<file path="config.mk">
export PLATFORM = asap7
export DESIGN_NAME = zigzag_reorder_buf
export DESIGN_NICKNAME = d
export VERILOG_FILES = /design/src/rtl/zigzag_reorder_buf.sv
export SDC_FILE = /design/constraint.sdc
export NUM_CORES = 2
export LEC_CHECK = 0
export ABC_AREA = 1
export BUFFER_PORTS_ARGS = -buffer_cell BUFx4_ASAP7_75t_R
export CAP_MARGIN = 20
export CORE_MARGIN = 1
export CORE_UTILIZATION = 65
export CORNER = WC
export CTS_CLUSTER_SIZE = 28
export DETAILED_ROUTE_END_ITERATION = 8
export PLACE_DENSITY_LB_ADDON = 0.12
export SLEW_MARGIN = 20
export SYNTH_ARGS = -nofsm -noshare
export SYNTH_HDL_FRONTEND = slang
export SYNTH_SLANG_ARGS = --single-unit
export TNS_END_PERCENT = 30
</file>
<file path="constraint.sdc">
# times in ps, capacitances in fF
create_clock -name clk -period 909 [get_ports clk]
set_input_delay 45.45 -clock clk [delete_from_list [all_inputs] [get_ports clk]]
set_output_delay 45.45 -clock clk [all_outputs]
set_load 0.5 [all_outputs]
</file>
<file path="src/rtl/zigzag_reorder_buf.sv">
// Ping-pong 8x8 coefficient buffer: accepts raster-order coefficients, emits JPEG zigzag order.
// Build option ZZ_TRANSPOSE_EN swaps row/column on the read address for column-major producers.
module zigzag_reorder_buf #(
  parameter int DWIDTH = 12
) (
  input  logic              clk,
  input  logic              rst_n,
  input  logic [DWIDTH-1:0] din,
  input  logic              din_valid,
  output logic              din_ready,
  output logic [DWIDTH-1:0] dout,
  output logic              dout_valid,
  input  logic              dout_ready,
  output logic              dout_last
);

  localparam logic [5:0] ZZ [64] = '{
    6'd0,  6'd1,  6'd8,  6'd16, 6'd9,  6'd2,  6'd3,  6'd10,
    6'd17, 6'd24, 6'd32, 6'd25, 6'd18, 6'd11, 6'd4,  6'd5,
    6'd12, 6'd19, 6'd26, 6'd33, 6'd40, 6'd48, 6'd41, 6'd34,
    6'd27, 6'd20, 6'd13, 6'd6,  6'd7,  6'd14, 6'd21, 6'd28,
    6'd35, 6'd42, 6'd49, 6'd56, 6'd57, 6'd50, 6'd43, 6'd36,
    6'd29, 6'd22, 6'd15, 6'd23, 6'd30, 6'd37, 6'd44, 6'd51,
    6'd58, 6'd59, 6'd52, 6'd45, 6'd38, 6'd31, 6'd39, 6'd46,
    6'd53, 6'd60, 6'd61, 6'd54, 6'd47, 6'd55, 6'd62, 6'd63
  };

  logic [DWIDTH-1:0] mem [2][64];

  logic       wr_bank;
  logic       rd_bank;
  logic [5:0] wr_cnt;
  logic [5:0] rd_cnt;
  logic [1:0] full;
  logic [1:0] full_nxt;
  logic       wr_en;
  logic       wr_done;
  logic       load;
  logic       rd_done;
  logic [5:0] zz_addr;
  logic [5:0] rd_addr;

  assign din_ready = !full[wr_bank];
  assign wr_en     = din_valid && din_ready;
  assign wr_done   = wr_en && (wr_cnt == 6'd63);
  assign load      = full[rd_bank] && (!dout_valid || dout_ready);
  assign rd_done   = load && (rd_cnt == 6'd63);
  assign zz_addr   = ZZ[rd_cnt];

`ifdef ZZ_TRANSPOSE_EN
  assign rd_addr = {zz_addr[2:0], zz_addr[5:3]};
`else
  assign rd_addr = zz_addr;
`endif

  // Fill and release always target different banks, so both updates can apply on one edge.
  always_comb begin
    full_nxt = full;
    if (rd_done) full_nxt[rd_bank] = 1'b0;
    if (wr_done) full_nxt[wr_bank] = 1'b1;
  end

  always_ff @(posedge clk) begin
    if (wr_en) mem[wr_bank][wr_cnt] <= din;
  end

  always_ff @(posedge clk or negedge rst_n) begin
    if (!rst_n) begin
      wr_bank    <= 1'b0;
      rd_bank    <= 1'b0;
      wr_cnt     <= '0;
      rd_cnt     <= '0;
      full       <= '0;
      dout       <= '0;
      dout_valid <= 1'b0;
      dout_last  <= 1'b0;
    end else begin
      full <= full_nxt;
      if (wr_en) begin
        wr_cnt <= wr_cnt + 6'd1;
        if (wr_done) wr_bank <= ~wr_bank;
      end
      if (load) begin
        dout       <= mem[rd_bank][rd_addr];
        dout_valid <= 1'b1;
        dout_last  <= (rd_cnt == 6'd63);
        rd_cnt     <= rd_cnt + 6'd1;
        if (rd_done) rd_bank <= ~rd_bank;
      end else if (dout_valid && dout_ready) begin
        dout_valid <= 1'b0;
        dout_last  <= 1'b0;
      end
    end
  end

endmodule

</file>
==> out/metrics.cfg <==
[worst_setup_path]
start_kind = register
crit_arrival_ps = 1025
critPathKind = reg -> reg
r2r-start = rd_cnt[2]
path_delay_family = simple AND/OR/NAND/NOR gates
r2r_slack_ps = 16
rr_worst_depth = 14
path_cells = INVx3 -> NOR2x1 -> AOI21x1 -> NAND2x1 -> NAND3x1 -> NAND2x2 -> BUFx6f -> BUFx10 -> OA211x2 -> OAI21x1 -> AOI21x1 -> NAND2x1 -> NAND2x1 -> AOI21x1
r2r-end = dout[2]
slowest_delay_ps = 147
critPathSlowestCell = DFFASRHQNx1
endpoint_kind = register
critical_path_depth = 14
path_max_fanout = 100
crit_required_ps = 1041
path_buf_inv = 3

[logic_synthesis]
yosys_register_bits = 1566
ys_async_sr_fraction_pct = 1.916
synth_ff_type = DFFHQNx1
synth_top_cells_by_count = 1812 x NOR2x1, 1696 x AO21x1, 1536 x DFFHQNx1
yosysTopAreaCell = DFFHQNx1
synth_area_leaders = DFFHQNx1 39%, NOR2x1 14%, AO21x1 13%, OA21x2 7.2%, NAND2x1 6.5%
synthCells = 9571
yosysWarningCount = 1
synthesis.area_um2 = 1157
yosysSeqAreaShare_pct = 39.70
avgSynthCellArea_um2 = 0.1209
synth_most_common_cell = NOR2x1
ys_types = 31
netlist.area_leader.share_pct = 38.71

[clock_tree]
cts.sinks = 1566
insertion_delay_ps = 168
cts_max_level = 3
cts_buffers = 88
clockRootBuffer = BUFx8
cts_tree = built
clkSlewWorstSetupHoldPaths_ps = 26
cts_buffer_depth = 3

[timing]
hold_viol = 0
drv_slew = 0
setup_viol = 0
fin_tns_setup_ps = 0
min_period_over_period_pct = 98.19
setup_slack_ps = 16.44
rsz0062_at_grt = no
clock_skew_ps = 19.09
period_minus_slack_ps = 892.6
max_freq_ghz = 1.120
slew_headroom_pct = 15.05
max_slew.worst_pin.slew_ps = 271.9

[routing]
drt_iter0_drc = 2127
vias = 79659
drc = 0
drt_pass1_iterations = 6
viasPerCell = 8.282
ant_nets = 0
routed_wl_mm = 27.93
wire_per_inst_um = 2.904

[floorplanning]
start_util_pct = 65.63
io_pins = 31
die_x_um = 44.19
die-area_um2 = 1953
core_area_um2 = 1763
die_y_um = 44.19
fp-row-count = 155

[global_route]
track_usage_pct = 16.73
grt_max_degree = 101
grt_pass1_vias = 68068
grt_pass1_wl_mm = 40.83
grt_overflow = 0

[power]
ir_drop_uv = 5422
leakagePower_nw = 15940
power_density_nw_per_um2 = 5116

[worst_hold_path]
hp-start = din[11]
hold_path_depth = 3
worstHoldEndpoint = mem[1][263]
hold_class = in -> reg

[placement]
numPortBuffers = 30
place_ws_ps = 4.655
hpwl_mm = 17.57
place_congestion = 0.5993
post-place-cells = 9406

[finish]
finalNetCount = 9176
drive_above_1_share_pct = 17.24
antenna_cells = 0
area_growth_pct = 1.633
stdcell_count = 9618

[status]
status = completed

[run]
maxCapViolations = 0

==> flip-flops by register name (all words and copies together) (netlist names) <==
name,flops
dout,12
dout_last,1
dout_valid,1
full,2
mem,1536
rd_bank,1
rd_cnt,6
wr_bank,1
wr_cnt,6
==> area by class of cell <==
| class | instances | area (um^2) |
|---|---|---|
| clock inverters | 22 | 3.281 |
| repair buffers | 382 | 35.79 |
| flip-flops and latches | 1566 | 459.3 |
| clock buffers | 138 | 36.09 |
| well taps | 388 | 11.31 |
| fillers | 9401 | 586.9 |
| inverters | 718 | 32.37 |
| multi-input cells | 6374 | 596.4 |
| tie cells | 30 | 1.312 |
==> per-layer routing <==
metal	global-route usage (%)	share of wire, %	routed length (um)	vias up
M7	0	0.0036	1	-
M6	0	0.011	3	2
M5	2.404	1.9	517	4
M4	4.042	14	3888	384
M3	34.01	48	13550	5411
M2	41.19	36	9976	44035
M1	-	-	-	29823
==> what timing repair did <==
action,4_1_cts,5_1_grt
setup buffers,0,3
endpoints found under the hold margin,278,0
hold buffers,38,0
endpoints found under the setup margin,2,11
==> where the power goes <==
group / total, W / switching, W / internal [W]
registers: 0.00166 / 0.0000140 / 0.00164
clock network: 0.00125 / 0.000583 / 0.000665
logic: 0.00311 / 0.00200 / 0.00110
==> how the worst max path moves through the flow <==
stage,end,slack (ps),startpoint
6_report,dout[2],16,rd_cnt[2]
5_1_grt,dout[8],7,rd_cnt[0]
4_1_cts,dout[8],16,rd_cnt[2]
3_5_place_dp,dout[8],5,rd_cnt[2]
3_3_place_gp,dout[8],12,rd_cnt[2]
2_1_floorplan,dout[7],286,rd_cnt[0]
==> metrics by stage <==
| stage | hold WS (ps) | cell area (um^2) | utilization (%) | total power [W] |
|---|---|---|---|---|
| 3_3_place_gp | 76.06 | 1129 | 64.07 | 0.004748 |
| 2_1_floorplan | 17.20 | 1158 | - | 0.004277 |
| 5_1_grt | 0.1090 | 1176 | 66.71 | 0.006150 |
| 4_1_cts | 0.05794 | 1173 | 66.57 | 0.005960 |
| 6_report | 17.56 | 1176 | 66.71 | 0.006016 |
| 3_5_place_dp | 76.63 | 1131 | 64.17 | 0.004759 |
==> cells by family (layout without fill, tap and decap cells) <==
| group | Yosys count | after routing | share of synthesized area (%) |
|---|---|---|---|
| AOI/OAI and AO/OA | 3243 | 3243 | 27.42 |
| xor gates and xnor gates | 11 | 11 | 0.1537 |
| buffers and inverters | 1630 | 1260 | 8.751 |
| DFF | 1566 | 1566 | 39.70 |
| other | 1 | 30 | 0.003781 |
| and+or+nand+nor | 3120 | 3120 | 23.98 |
==> cell usage in the layout, fill, tap and decap left out, types with 5 or more instances in the layout <==
master / instances
DFFASRHQNx1: 30
BUFx4f: 22
TIEHIx1: 30
BUFx10: 12
BUFx16f: 80
BUFx6f: 36
BUFx2: 236
INVx4: 15
OA211x2: 14
OR3x1: 99
NAND2x1: 856
BUFx5: 33
BUFx3: 44
INVx3: 11
BUFx12f: 6
BUFx8: 9
AO21x1: 1694
OA21x2: 811
DFFHQNx1: 1536
AOI21x1: 410
NOR2x1: 1812
NAND3x1: 55
AND3x1: 106
INVx2: 5
AND2x2: 105
BUFx4: 30
OR2x2: 80
BUFx24: 10
OAI21x1: 306
XOR2x2: 10
INVx1: 695
==> tightest hold or removal path: stages <==
cell and delay [ps]:
BUFx2 23, BUFx4 76, OA21x2 55
Note: power is estimated with default switching activity, not from simulation.
